--- src/rtl/multicycle_controller_if.sv ---
// Controller <-> datapath bundle: IR fields and memory status in, datapath selects/enables out.
// master = controller side, slave = datapath side.
interface multicycle_controller_if #(
    parameter int INSTRET_W = 32
) ();
    logic [6:0]           opcode;
    logic [2:0]           funct3;
    logic                 funct7_5;
    logic                 zero;
    logic                 mem_ready;
    logic                 pc_write;
    logic                 adr_src;
    logic                 mem_req;
    logic                 mem_write;
    logic                 ir_write;
    logic [1:0]           result_src;
    logic [1:0]           alu_src_a;
    logic [1:0]           alu_src_b;
    logic [1:0]           imm_src;
    logic [2:0]           alu_control;
    logic                 reg_write;
    logic                 illegal_instr;
    logic                 mem_timeout;
    logic [INSTRET_W-1:0] instret;

    modport master (
        input  opcode, funct3, funct7_5, zero, mem_ready,
        output pc_write, adr_src, mem_req, mem_write, ir_write, result_src,
               alu_src_a, alu_src_b, imm_src, alu_control, reg_write,
               illegal_instr, mem_timeout, instret
    );

    modport slave (
        output opcode, funct3, funct7_5, zero, mem_ready,
        input  pc_write, adr_src, mem_req, mem_write, ir_write, result_src,
               alu_src_a, alu_src_b, imm_src, alu_control, reg_write,
               illegal_instr, mem_timeout, instret
    );
endinterface

--- src/rtl/multicycle_controller.sv ---
// Multicycle RV32I sequencer driving a shared ALU/memory datapath from FETCH through writeback.
// Latency: 3-5 states per instruction plus memory wait; selects are registered from the next state.
// Backpressure: mem_req held until mem_ready; MEM_TIMEOUT consecutive waits halt the core.
module multicycle_controller #(
    parameter int MEM_TIMEOUT = 16,
    parameter int INSTRET_W   = 32
) (
    input  logic                    clk,
    input  logic                    rst,
    multicycle_controller_if.master bus
);
    typedef enum logic [3:0] {
        S_FETCH, S_DECODE, S_MEMADR, S_MEMREAD, S_MEMWB, S_MEMWRITE,
        S_EXECR, S_EXECI, S_ALUWB, S_BEQ, S_JAL, S_HALT
    } state_t;

    typedef struct packed {
        logic       mem_req;
        logic       mem_write;
        logic       adr_src;
        logic       pc_write;
        logic       reg_write;
        logic [1:0] result_src;
        logic [1:0] alu_src_a;
        logic [1:0] alu_src_b;
        logic [1:0] imm_src;
        logic [2:0] alu_control;
    } ctrl_t;

    localparam logic [6:0] OP_LW  = 7'b0000011;
    localparam logic [6:0] OP_SW  = 7'b0100011;
    localparam logic [6:0] OP_R   = 7'b0110011;
    localparam logic [6:0] OP_I   = 7'b0010011;
    localparam logic [6:0] OP_B   = 7'b1100011;
    localparam logic [6:0] OP_JAL = 7'b1101111;

    localparam logic [2:0] ALU_ADD = 3'b000;
    localparam logic [2:0] ALU_SUB = 3'b001;
    localparam logic [2:0] ALU_AND = 3'b010;
    localparam logic [2:0] ALU_OR  = 3'b011;
    localparam logic [2:0] ALU_SLT = 3'b101;

    localparam int             CNT_W    = $clog2(MEM_TIMEOUT + 1);
    localparam logic [CNT_W-1:0] CNT_LAST = CNT_W'(MEM_TIMEOUT - 1);

    state_t               state;
    state_t               nxt;
    ctrl_t                ctrl_q;
    logic [CNT_W-1:0]     wait_cnt;
    logic                 illegal_q;
    logic                 timeout_q;
    logic [INSTRET_W-1:0] instret_q;

    logic       alu_legal;
    logic [2:0] alu_op;
    logic       br_legal;
    logic       br_take;
    logic       mem_state;
    logic       timed_out;
    logic       illegal_now;
    logic       retire;

    always_comb begin
        alu_legal = 1'b1;
        alu_op    = ALU_ADD;
        case (bus.funct3)
            3'b000:  alu_op = (bus.opcode == OP_R && bus.funct7_5) ? ALU_SUB : ALU_ADD;
            3'b010:  alu_op = ALU_SLT;
            3'b110:  alu_op = ALU_OR;
            3'b111:  alu_op = ALU_AND;
            default: alu_legal = 1'b0;
        endcase
    end

    // funct3[0] selects bne, which inverts the zero flag.
    assign br_legal = (bus.funct3[2:1] == 2'b00);
    assign br_take  = br_legal & (bus.zero ^ bus.funct3[0]);

    assign mem_state = (state == S_FETCH) || (state == S_MEMREAD) || (state == S_MEMWRITE);
    assign timed_out = mem_state && !bus.mem_ready && (wait_cnt == CNT_LAST);

    always_comb begin
        nxt         = state;
        illegal_now = 1'b0;
        case (state)
            S_FETCH:    if (bus.mem_ready) nxt = S_DECODE;
            S_DECODE: begin
                case (bus.opcode)
                    OP_LW, OP_SW: nxt = S_MEMADR;
                    OP_R:         nxt = S_EXECR;
                    OP_I:         nxt = S_EXECI;
                    OP_B:         nxt = S_BEQ;
                    OP_JAL:       nxt = S_JAL;
                    default: begin
                        nxt         = S_HALT;
                        illegal_now = 1'b1;
                    end
                endcase
            end
            S_MEMADR:   nxt = (bus.opcode == OP_SW) ? S_MEMWRITE : S_MEMREAD;
            S_MEMREAD:  if (bus.mem_ready) nxt = S_MEMWB;
            S_MEMWRITE: if (bus.mem_ready) nxt = S_FETCH;
            S_MEMWB:    nxt = S_FETCH;
            S_EXECR, S_EXECI: begin
                nxt         = alu_legal ? S_ALUWB : S_HALT;
                illegal_now = !alu_legal;
            end
            S_ALUWB:    nxt = S_FETCH;
            S_BEQ: begin
                nxt         = br_legal ? S_FETCH : S_HALT;
                illegal_now = !br_legal;
            end
            S_JAL:      nxt = S_ALUWB;
            default:    nxt = S_HALT;
        endcase
        if (timed_out) nxt = S_HALT;
    end

    // Every path back into FETCH from another state completes an instruction.
    assign retire = (nxt == S_FETCH) && (state != S_FETCH);

    function automatic ctrl_t decode(input state_t s, input logic [6:0] op, input logic [2:0] aop);
        ctrl_t c;
        c = '0;
        case (s)
            S_FETCH: begin
                c.mem_req    = 1'b1;
                c.alu_src_b  = 2'b10;
                c.result_src = 2'b10;
            end
            S_DECODE: begin
                c.alu_src_a = 2'b01;
                c.alu_src_b = 2'b01;
                c.imm_src   = 2'b10;
            end
            S_MEMADR: begin
                c.alu_src_a = 2'b10;
                c.alu_src_b = 2'b01;
                c.imm_src   = (op == OP_SW) ? 2'b01 : 2'b00;
            end
            S_MEMREAD: begin
                c.mem_req = 1'b1;
                c.adr_src = 1'b1;
            end
            S_MEMWRITE: begin
                c.mem_req   = 1'b1;
                c.mem_write = 1'b1;
                c.adr_src   = 1'b1;
            end
            S_MEMWB: begin
                c.result_src = 2'b01;
                c.reg_write  = 1'b1;
            end
            S_EXECR: begin
                c.alu_src_a   = 2'b10;
                c.alu_control = aop;
            end
            S_EXECI: begin
                c.alu_src_a   = 2'b10;
                c.alu_src_b   = 2'b01;
                c.alu_control = aop;
            end
            S_ALUWB:  c.reg_write = 1'b1;
            S_BEQ: begin
                c.alu_src_a   = 2'b10;
                c.alu_control = ALU_SUB;
            end
            S_JAL: begin
                c.alu_src_a = 2'b01;
                c.alu_src_b = 2'b10;
                c.imm_src   = 2'b11;
                c.pc_write  = 1'b1;
            end
            default: c = '0;
        endcase
        return c;
    endfunction

    always_ff @(posedge clk) begin
        if (!rst) begin
            state     <= S_FETCH;
            ctrl_q    <= decode(S_FETCH, bus.opcode, alu_op);
            wait_cnt  <= '0;
            illegal_q <= 1'b0;
            timeout_q <= 1'b0;
            instret_q <= '0;
        end else begin
            state  <= nxt;
            ctrl_q <= decode(nxt, bus.opcode, alu_op);
            if (nxt != state || bus.mem_ready) begin
                wait_cnt <= '0;
            end else if (mem_state) begin
                wait_cnt <= wait_cnt + CNT_W'(1);
            end
            if (illegal_now) illegal_q <= 1'b1;
            if (timed_out)   timeout_q <= 1'b1;
            if (retire)      instret_q <= instret_q + INSTRET_W'(1);
        end
    end

    // The fetch handshake and branch decision are the only paths that see inputs combinationally.
    assign bus.ir_write    = rst & (state == S_FETCH) & bus.mem_ready;
    assign bus.pc_write    = rst & (ctrl_q.pc_write
                                    | ((state == S_FETCH) & bus.mem_ready)
                                    | ((state == S_BEQ) & br_take));
    assign bus.mem_req     = rst & ctrl_q.mem_req;
    assign bus.mem_write   = rst & ctrl_q.mem_write;
    assign bus.adr_src     = rst & ctrl_q.adr_src;
    assign bus.reg_write   = rst & ctrl_q.reg_write;
    assign bus.result_src  = rst ? ctrl_q.result_src  : 2'b00;
    assign bus.alu_src_a   = rst ? ctrl_q.alu_src_a   : 2'b00;
    assign bus.alu_src_b   = rst ? ctrl_q.alu_src_b   : 2'b00;
    assign bus.imm_src     = rst ? ctrl_q.imm_src     : 2'b00;
    assign bus.alu_control = rst ? ctrl_q.alu_control : 3'b000;
    assign bus.illegal_instr = illegal_q;
    assign bus.mem_timeout   = timeout_q;
    assign bus.instret       = instret_q;
endmodule
--- src/flat_wrapper.sv ---
// flat-port wrapper written by rule: the top's interface ports become plain ports
module multicycle_controller_flat 
#(
    parameter int MEM_TIMEOUT = 16,
    parameter int INSTRET_W   = 32
)
  (clk, rst, bus_opcode, bus_funct3, bus_funct7_5, bus_zero, bus_mem_ready, bus_pc_write, bus_adr_src, bus_mem_req, bus_mem_write, bus_ir_write, bus_result_src, bus_alu_src_a, bus_alu_src_b, bus_imm_src, bus_alu_control, bus_reg_write, bus_illegal_instr, bus_mem_timeout, bus_instret);
  multicycle_controller_if #(.INSTRET_W(INSTRET_W)) bus_i ();
  input  logic clk;
  input  logic rst;
  input wire logic [$bits(bus_i.opcode)-1:0] bus_opcode;
  input wire logic [$bits(bus_i.funct3)-1:0] bus_funct3;
  input wire logic [$bits(bus_i.funct7_5)-1:0] bus_funct7_5;
  input wire logic [$bits(bus_i.zero)-1:0] bus_zero;
  input wire logic [$bits(bus_i.mem_ready)-1:0] bus_mem_ready;
  output wire logic [$bits(bus_i.pc_write)-1:0] bus_pc_write;
  output wire logic [$bits(bus_i.adr_src)-1:0] bus_adr_src;
  output wire logic [$bits(bus_i.mem_req)-1:0] bus_mem_req;
  output wire logic [$bits(bus_i.mem_write)-1:0] bus_mem_write;
  output wire logic [$bits(bus_i.ir_write)-1:0] bus_ir_write;
  output wire logic [$bits(bus_i.result_src)-1:0] bus_result_src;
  output wire logic [$bits(bus_i.alu_src_a)-1:0] bus_alu_src_a;
  output wire logic [$bits(bus_i.alu_src_b)-1:0] bus_alu_src_b;
  output wire logic [$bits(bus_i.imm_src)-1:0] bus_imm_src;
  output wire logic [$bits(bus_i.alu_control)-1:0] bus_alu_control;
  output wire logic [$bits(bus_i.reg_write)-1:0] bus_reg_write;
  output wire logic [$bits(bus_i.illegal_instr)-1:0] bus_illegal_instr;
  output wire logic [$bits(bus_i.mem_timeout)-1:0] bus_mem_timeout;
  output wire logic [$bits(bus_i.instret)-1:0] bus_instret;
  assign bus_i.opcode = bus_opcode;
  assign bus_i.funct3 = bus_funct3;
  assign bus_i.funct7_5 = bus_funct7_5;
  assign bus_i.zero = bus_zero;
  assign bus_i.mem_ready = bus_mem_ready;
  assign bus_pc_write = bus_i.pc_write;
  assign bus_adr_src = bus_i.adr_src;
  assign bus_mem_req = bus_i.mem_req;
  assign bus_mem_write = bus_i.mem_write;
  assign bus_ir_write = bus_i.ir_write;
  assign bus_result_src = bus_i.result_src;
  assign bus_alu_src_a = bus_i.alu_src_a;
  assign bus_alu_src_b = bus_i.alu_src_b;
  assign bus_imm_src = bus_i.imm_src;
  assign bus_alu_control = bus_i.alu_control;
  assign bus_reg_write = bus_i.reg_write;
  assign bus_illegal_instr = bus_i.illegal_instr;
  assign bus_mem_timeout = bus_i.mem_timeout;
  assign bus_instret = bus_i.instret;
  multicycle_controller #(.MEM_TIMEOUT(MEM_TIMEOUT), .INSTRET_W(INSTRET_W)) u_core (.clk(clk), .rst(rst), .bus(bus_i));
endmodule
--- config.mk ---
export PLATFORM = asap7
export DESIGN_NAME = multicycle_controller_flat
export DESIGN_NICKNAME = d
export VERILOG_FILES = /design/src/rtl/multicycle_controller_if.sv /design/src/rtl/multicycle_controller.sv /design/src/flat_wrapper.sv
export SDC_FILE = /design/constraint.sdc
export NUM_CORES = 1
export LEC_CHECK = 0
export ABC_AREA = 1
export BUFFER_PORTS_ARGS = -buffer_cell BUFx2_ASAP7_75t_R
export CORE_ASPECT_RATIO = 0.5
export CORE_MARGIN = 1
export CORE_UTILIZATION = 43
export CORNER = TC
export DETAILED_ROUTE_END_ITERATION = 8
export GPL_TIMING_DRIVEN = 1
export SYNTH_ARGS = -nofsm -noshare
export SYNTH_HDL_FRONTEND = slang
export SYNTH_SLANG_ARGS = --single-unit
export TNS_END_PERCENT = 50
--- constraint.sdc ---
# times in ps, capacitances in fF
create_clock -name clk -period 390 [get_ports clk]
set_clock_uncertainty 5 [all_clocks]
set_input_delay 39 -clock clk [delete_from_list [all_inputs] [get_ports clk]]
set_output_delay 39 -clock clk [all_outputs]
set_load 3 [all_outputs]
# Word-level counts from Yosys, hierarchy flattened
# Index checks and enable logic that the tools add are counted.
[op_classes]
add_sub_neg = 2
mul = 0
div = 0
n_lt_le_gt_ge = 0
n_eq_ne = 31
shifts = 0
mux = 30
n_bitwise = 14
n_reduce_logical = 29
[op_table]
columns = ["cell", "n"]
rows = [
  ["4-bit case mux with 9 select lines", 1],
  ["32-bit by 1-bit adder with 32-bit output (second input constant)", 1],
  ["4-bit by 3-bit equality test with 1-bit output (second input constant)", 8],
  ["4-bit equality test (second input constant)", 6],
  ["4-bit two-way mux", 5],
  ["4-bit case mux with 5 select lines", 1],
  ["2-bit OR reduction", 9],
  ["4-bit by 2-bit equality test with 1-bit output (second input constant)", 4],
  ["7-bit by 6-bit equality test with 1-bit output (second input constant)", 2],
  ["7-bit equality test (second input constant)", 2],
  ["2-bit case mux with 2 select lines", 3],
  ["3-bit case mux with 4 select lines", 1],
  ["1-bit AND", 10],
  ["2-bit two-way mux", 5],
  ["1-bit two-way mux", 9],
  ["4-bit by 1-bit equality test with 1-bit output (second input constant)", 2],
  ["4-bit zero test", 2],
  ["4-bit OR reduction", 2],
  ["7-bit by 2-bit equality test with 1-bit output (second input constant)", 1],
  ["7-bit by 5-bit equality test with 1-bit output (second input constant)", 1],
  ["3-bit equality test (second input constant)", 2],
  ["3-bit two-way mux", 2],
  ["2-bit case mux with 3 select lines", 1],
  ["3-bit case mux with 2 select lines", 1],
  ["other kinds (16)", 25],
]
[totals]
register_bits = 59
latchBits = 0
mem_bits_rw = 0
romBits = 0
output_inout_bits = 51
mem_count = 0

# Longest topological paths before layout
# Gate-level depths: netlist of run 1.
[logic_depth]
ltp_word = 9
ltp_mapped = 14
depth_no_buf = 13

# Worst setup path before layout of run 1
# Ideal clock, no wire load.
[synth_timing]
path_type = "register -> register"
start = "register u_core.state[1]"
end = "register u_core.instret_q[20], in the netlist u_core.bus.instret[20]"
setup_ps = 21.5
arrival_time_ps = 328.9
t_required_ps = 363.5
slack_ps = 34.6
path_stages_with_launch = 13
path_buffers = 1
cell_sequence = "DFFHQNx1 -> INVx2 -> NOR2x2 -> AND3x2 -> NOR2x2 -> NAND3x1 -> NOR2x2 -> NAND2x2 -> NOR2x2 -> NAND2x2 -> BUFx6f -> NAND2x1 -> AOI21x1"
[synth_between]
elab_chain_cells = 8
elab_cells_between_ends = 25
[synth_lines]
columns = ["item", "line_no", "source"]
rows = [
  ["start: declaration", "multicycle_controller.sv:46", "state_t state;"],
  ["start signal: assignment", "multicycle_controller.sv:188", "state <= nxt;"],
  ["parallel branches: the longest is 7 deep, another holds 4-bit case mux with 9 select lines", "n/a", ""],
  ["1-bit logical AND (*)", "multicycle_controller.sv:120", "assign retire = (nxt == S_FETCH) && (state != S_FETCH);"],
  ["end signal: assignment", "multicycle_controller.sv:197", "if (retire) instret_q <= instret_q + INSTRET_W'(1);"],
  ["end: declaration", "multicycle_controller.sv:52", "logic [INSTRET_W-1:0] instret_q;"],
]
# Mark *: on every way between the ends.
# A chain may end at the register's enable or synchronous reset.

# Worst setup path after layout of run 1
[layout_timing]
start = "register u_core.state[2]"
end = "register u_core.instret_q[24], in the netlist u_core.bus.instret[24]"
# The elaborated chain is that of the path after synthesis.

==> out/metrics.yaml, run 1 <==
outcome:
  outcome: "completed"
yosys:
  syn_inst: 482
  avgSynthCellArea_um2: 0.1205
  synth.distinct_cells: 29
  synth_top_area_share_pct: 29.63
  yosysWarnings: 1
  yosysSeqAreaShare_pct: 29.63
  synth_nets: 497
  synth_ff_type: "DFFHQNx1"
  yosys-top-cells-area: "DFFHQNx1 (30%), NAND2x1 (13%), NOR2x1 (9.5%)"
  netlist_area_um2: 58.06
  ys_ff_latch: 59
  async_flop_share_pct: 0
  yosys.area.top_type: "DFFHQNx1"
timing:
  period_needed_ps: 371.1
  tightest_slew_ps: 140.2
  slew_headroom_pct: 56.20
  max_freq_mhz: 2695
  final_max_slew_viol_count: 0
  tns_ps: 0
  setup_violations: 0
  timing.final.crit_share_pct: 95.15
  hold_viol_final: 0
  rsz0062_at_grt: "no"
  worst_hold_slack_ps: 8.929
global_routing:
  grt_pass1_vias: 3737
  grt_max_degree: 33
  grt_pass1_wl_um: 1672
  overflow: 0
  gr-usage-all-layers_pct: 6.898
clocking:
  clock_sinks: 59
  htree_num_levels: 3
  cts_buffers: 9
  clk_latency_ps: 62
  cts_root_buf: "BUFx4"
  clk_pin_slew_worst_paths_ps: 22
  cts_resized: 0
  cts_tree: "done"
  ctsLongestPathBuffers: 2
placement:
  post-dp-hpwl_um: 797.3
  gp_congestion: 0.5414
  io_buffers: 65
  place_area_um2: 64.57
layout:
  final_cell_area_um2: 66.56
  seqCellArea_um2: 17.20
  syn_to_final_growth_pct: 14.64
  antennaDiodeCount: 0
  multiInputGateArea_um2: 36.44
  layout.nets: 577
  drive_gt1_share_pct: 30.34
  n_fill_cell: 738
pwr:
  irDropWorstVdd_v: 0.004268
  power_leakage_nw: 60.39
  power.density_mw_per_mm2: 11670
floorplan:
  rows: 30
  initial_core_util_pct: 43.81
  core_um2: 132.5
  pin_count: 66
  die_area_um2: 188.3
  die_width_um: 18.43
  die_h_um: 10.22
routing:
  num_vias: 3879
  drc: 0
  first_iter_violations: 74
  wl_per_cell_um: 1.606
  wirelength_um: 1007
  dr.pass1.iters: 5
  routed_via_density: 6.187
  drtAntennaViolNets: 0
worst_hold_path:
  min-delay-start: "bus_funct3[1]"
  min_path_type: "input pin to register"
  hold_path_end: "u_core.ctrl_q[2]$_SDFF_PN0_"
  hold_depth: 3
worst_setup_path:
  cp.required_ps: 432
  worst_r2r_path_depth: 11
  r2r_start: "u_core.state[2]$_SDFF_PN0_"
  r2r_end: "u_core.bus.instret[24]$_SDFFE_PN0P_"
  path_max_fanout: 12
  cp-start-kind: "register"
  r2r_slack_ps: 19
  cp-end-kind: "register"
  path_class: "register to register"
  arrival_ps: 413
job:
  cap_violations: 0
==> report_power, final <==
part           internal [mW]  switching [mW]
combinational          0.143           0.271
sequential             0.217          0.0162
clock                 0.0614          0.0685
total                  0.421           0.355
==> how the worst max path moves through the flow <==
stage / start / to / slack [ps] / cells after the start
after CTS: u_core.state[1]$_SDFF_PN0_ / u_core.bus.instret[23]$_SDFFE_PN0P_ / 15 / 13
after global routing: u_core.state[0]$_SDFF_PN0_ / u_core.bus.instret[20]$_SDFFE_PN0P_ / 3 / 11
after global placement: u_core.state[1]$_SDFF_PN0_ / u_core.bus.instret[1]$_SDFFE_PN0P_ / 20 / 12
final: u_core.state[2]$_SDFF_PN0_ / u_core.bus.instret[24]$_SDFFE_PN0P_ / 19 / 11
after floorplan: u_core.state[1]$_SDFF_PN0_ / u_core.bus.instret[20]$_SDFFE_PN0P_ / 35 / 12
after detailed placement: u_core.state[1]$_SDFF_PN0_ / u_core.bus.instret[0]$_SDFFE_PN0P_ / 14 / 13
==> layer usage <==
metal / track usage, % / up-vias / wire length (um)
M1: - / 1659 / -
M2: 15.40 / 2034 / 434
M3: 13.26 / 135 / 469
M4: 2.447 / 51 / 55
M5: 2.575 / 0 / 47
M6: 0 / 0 / 0
M7: 0 / - / 0
==> cells in the final DEF, fill, tap and decap left out, types with 3 or more instances in the layout <==
master    Yosys  routed
BUFx2         7      69
NOR2x2        6       6
BUFx4         0       9
NAND2x1      89      89
AND2x2       11      11
OAI21x1       8       8
AND4x1        4       4
OR3x1         8       8
NOR3x1       10      10
INVx1        68      67
NAND3x1      10      10
INVx2         4       5
NAND2x2       7       7
AND3x1       22      22
DFFHQNx1     59      59
BUFx6f        3       3
BUFx4f        0       3
BUFx3         3      11
XOR2x2       34      34
AOI21x1      41      41
OR4x1         5       5
OA21x2        5       5
AO21x1        7       7
NOR2x1       63      63
==> critical path, cell delays in order, from the launching register on <==
cell and delay (ps):
DFFHQNx1 76, AND2x4 33, NAND2x2 17, OR2x2 31, NAND2x1 22, NOR3x1 26
NAND2x2 28, NOR2x2 22, NAND2x2 28, BUFx6f 33, NAND2x1 13, AOI21x1 12
==> logic make-up after synthesis <==
group	Yosys count	synth area share, %
simple gates	239	40.53
flops	59	29.63
compound gates	63	12.28
xor+xnor	36	9.945
buf+inv	85	7.609
==> state kept, by name, indices dropped and copies added (netlist names) <==
register,count
u_core.bus.illegal_instr,1
u_core.bus.instret,32
u_core.bus.mem_timeout,1
u_core.ctrl_q,16
u_core.state,4
u_core.wait_cnt,5
==> cells in the mapped netlist (all sizes together), types with 2 or more instances <==
master  number
BUF         13
DFFHQN      59
AND3        23
OR4          5
NAND3       11
NOR3        10
NAND2       96
OAI21        8
NOR2        69
INV         72
AND2        12
AND4         4
OR3          8
AOI21       41
OA21         5
XNOR2        2
XOR2        34
AO21         7
==> metrics by stage <==
stage | std cells | setup slack [ps] | total power [mW] | utilization, %
2_1_floorplan | 482 | 34.58 | 0.5920 | -
3_5_place_dp | 606 | 14.06 | 0.6544 | 48.72
3_3_place_gp | 606 | 20.20 | 0.6550 | 48.72
5_1_grt | 627 | 3.300 | 0.8079 | 50.22
4_1_cts | 625 | 15.25 | 0.7813 | 50.09
6_report | 627 | 18.91 | 0.7768 | 50.22
==> what timing repair did <==
item                                    4_1_cts  5_1_grt
endpoints found under the hold margin         2        0
hold buffers                                  3        0
endpoints found under the setup margin        0       22
setup buffers                                 0        2
==> area by class of cell <==
cell class	count	area share, %
Multi-Input combinational cell	338	54.74
Sequential cell	59	25.85
Timing Repair Buffer	82	9.551
Inverter	72	4.841
Tap cell	60	2.629
Clock buffer	13	2.015
Clock inverter	3	0.3724
Note: power is estimated with default switching activity, not from simulation.
==> inputs of run 2 (changes only) <==
--- a/config.mk
+++ b/config.mk
@@ -7,12 +7,15 @@
 export LEC_CHECK = 0
 export ABC_AREA = 1
 export BUFFER_PORTS_ARGS = -buffer_cell BUFx2_ASAP7_75t_R
+export CELL_PAD_IN_SITES_DETAIL_PLACEMENT = 0
+export CELL_PAD_IN_SITES_GLOBAL_PLACEMENT = 1
 export CORE_ASPECT_RATIO = 0.5
 export CORE_MARGIN = 1
 export CORE_UTILIZATION = 43
 export CORNER = TC
 export DETAILED_ROUTE_END_ITERATION = 8
 export GPL_TIMING_DRIVEN = 1
+export PLACE_DENSITY_LB_ADDON = 0.1
 export SYNTH_ARGS = -nofsm -noshare
 export SYNTH_HDL_FRONTEND = slang
 export SYNTH_SLANG_ARGS = --single-unit
==> run 2 against run 1 <==
  * Critical path depth rose by 1
  * Global-route usage rose by 0.098 points
  * Non-clock buffer count fell by 6
  * Sequential power barely moved
  * Clock-buffer cell count rose by 1
  * Critical path type unchanged
  * Core utilization fell by 0.11 points
  * Via count rose by 0.88%
  * Critical endpoint is now u_core.bus.instret[12]$_SDFFE_PN0P_
  * Setup slack got worse by 4.4 ps
  * Maximum frequency fell by 1.2%
  * Clock power rose by 20%
==> out/metrics.yaml, run 2 (synthesis results as in run 1) <==
worst_setup_path:
  crit_chain: "INVx2, NOR2x1, NAND2x2, NAND3x2, AOI21x1, INVx2, NOR2x2, NAND2x2, NOR3x1, BUFx6f, NAND2x1, AOI21x1"
  cp-end-kind: "register"
  r2r_end: "u_core.bus.instret[12]$_SDFFE_PN0P_"
  path_max_fanout: 32  # +20
  r2r_start: "u_core.state[3]$_SDFF_PN0_"
  max_stage_delay_ps: 72  # -4 ps
  cp.required_ps: 439  # +7 ps
  path_class: "register to register"
  cp-start-kind: "register"
  worst_r2r_path_depth: 12  # +1
  arrival_ps: 425  # +12 ps
  slowest_stage: "DFFHQNx1"
  r2r_slack_ps: 15  # -4 ps
layout:
  largest_reg_flops: 32  # unchanged
  antennaDiodeCount: 0  # unchanged
  n_fill_cell: 792  # +7.3%
  drive_gt1_share_pct: 29.77  # -0.57 points
  syn_to_final_growth_pct: 14.39
  layout.nets: 571  # -1.0%
  layout_common_cells: "NAND2x1 (89), BUFx2 (69), INVx1 (67)"
  final_common_cell: "NAND2x1"
floorplan:
  core_um2: 132.5  # unchanged
  die_area_um2: 188.3  # unchanged
  die_width_um: 18.43  # unchanged
  pin_count: 66  # unchanged
  initial_core_util_pct: 43.81  # unchanged
  die_h_um: 10.22  # unchanged
  rows: 30  # unchanged
timing:
  period_needed_ps: 375.5  # +4.356 ps
  timing.final.crit_share_pct: 96.27  # +1.1 points
  rsz0062_at_grt: "no"
  slew_headroom_pct: 64.64  # +8.4 points
  tns_ps: 0  # unchanged
  setup_violations: 0  # unchanged
  hold_viol_final: 0  # unchanged
  tightest_slew_ps: 113.2  # -27.00 ps
  worst_hold_slack_ps: 10.26  # +1.327 ps
  max_freq_mhz: 2663  # -1.2%
  final_max_slew_viol_count: 0  # unchanged
clocking:
  ctsLongestPathBuffers: 2  # unchanged
  cts_buffers: 9  # unchanged
  clk_pin_slew_worst_paths_ps: 21  # about the same
  clock_sinks: 59  # unchanged
  clk_latency_ps: 62  # about the same
  htree_num_levels: 3  # unchanged
  cts_root_buf: "BUFx4"
  cts_tree: "done"
pwr:
  power.density_mw_per_mm2: 11900  # +1.9%
  internal_power_mw: 0.4346  # +3.1%
  power.share.clock_pct: 19.8  # +3.1 points
  p_sw_share_pct: 44.98  # -0.75 points
  pwr-share-comb_pct: 50.5  # -2.7 points
  irDropWorstVdd_v: 0.005280  # +24%
  power_switching_mw: 0.3554  # about the same
  power_leakage_nw: 60.35  # about the same
  seqPwrFrac_pct: 29.7  # -0.4 points
worst_hold_path:
  min_path_type: "input pin to register"
  hold_depth: 3  # unchanged
  min-delay-start: "bus_funct3[1]"
  hold_path_end: "u_core.ctrl_q[2]$_SDFF_PN0_"
routing:
  drc: 0  # unchanged
  first_iter_violations: 78  # +5.4%
  wirelength_um: 1041  # +3.4%
  routed_via_density: 6.301  # +1.9%
  drt-m2-wl_um: 465  # +7.1%
  wl_m3_um: 487  # +3.8%
  drtAntennaViolNets: 0  # unchanged
  wl_per_cell_um: 1.676  # +4.4%
  wl_m4_um: 50  # -9.1%
  num_vias: 3913  # +0.88%
  dr.pass1.iters: 3  # -2
global_routing:
  grt_pass1_wl_um: 1696  # +1.4%
  grt_pass1_vias: 3732  # -0.13%
  gr-usage-all-layers_pct: 6.996  # +0.098 points
  overflow: 0  # unchanged
  grt_max_degree: 34  # +3.0%
placement:
  post-dp-hpwl_um: 801.6  # +0.54%
  io_buffers: 65  # unchanged
  gp_congestion: 0.5273  # -2.6%
outcome:
  outcome: "completed"
job:
  cap_violations: 0  # unchanged
run 2: repair_timing:
action | in CTS | in global routing
resized for setup | 0 | 1
setup buffers | 0 | 1
endpoints found under the hold margin | 2 | 0
hold buffers | 3 | 0
endpoints found under the setup margin | 0 | 31
run 2: metal layers:
layer,share of wire (%),track usage [%]
M2,45,16.15
M3,47,13.51
M4,4.8,2.262
M5,3.6,2.119
M6,0,0
M7,0,0
run 2: worst max-delay path by stage:
stage	slack, ps	start	depth (start not counted)	to
after floorplan	35	u_core.state[1]$_SDFF_PN0_	12	u_core.bus.instret[20]$_SDFFE_PN0P_
after global placement	16	u_core.state[1]$_SDFF_PN0_	13	u_core.bus.instret[5]$_SDFFE_PN0P_
after detailed placement	13	u_core.state[1]$_SDFF_PN0_	13	u_core.bus.instret[12]$_SDFFE_PN0P_
after CTS	11	u_core.state[1]$_SDFF_PN0_	13	u_core.bus.instret[12]$_SDFFE_PN0P_
after global routing	0.8	u_core.state[3]$_SDFF_PN0_	13	u_core.bus.instret[12]$_SDFFE_PN0P_
final	15	u_core.state[3]$_SDFF_PN0_	12	u_core.bus.instret[12]$_SDFFE_PN0P_
run 2: stage by stage:
stage               util, %  power, mW  std cells  setup slack, ps  area (um^2)
floorplan                 -     0.5920        482            34.58        58.06
CTS                   50.03     0.7944        620            11.07        66.31
global placement      48.39     0.6414        601            15.71        64.14
detailed placement    48.39     0.6414        601            13.41        64.14
global route          50.11     0.8203        621           0.8000        66.41
finish                50.11     0.7900        621            14.55        66.41
run 2: final cells by class:
type	count	area, um^2	area share (%)
clock buffer	14	1.808	2.722
clock inverter	2	0.1458	0.2195
inverter	72	3.222	4.852
multi-input combinational	338	36.44	54.86
sequential	59	17.22	25.93
tap	60	1.750	2.634
timing repair buffer	76	5.832	8.782
run 2: power by group through the flow:
stage / clock (mW) / sequential, mW / combinational, mW
after floorplan: 0 / 0.241 / 0.351
after global placement: 0 / 0.244 / 0.398
after detailed placement: 0 / 0.244 / 0.398
after CTS: 0.159 / 0.236 / 0.399
after global routing: 0.165 / 0.235 / 0.420
final: 0.156 / 0.234 / 0.399
run 2: critical path: cells and delay by family (launching register included):
kind / cells / cell delay (ps)
AND/OR/NAND/NOR: 7 / 169
buffers and inverters: 3 / 72
flip-flops: 1 / 72
AO/OA/AOI/OAI: 2 / 33
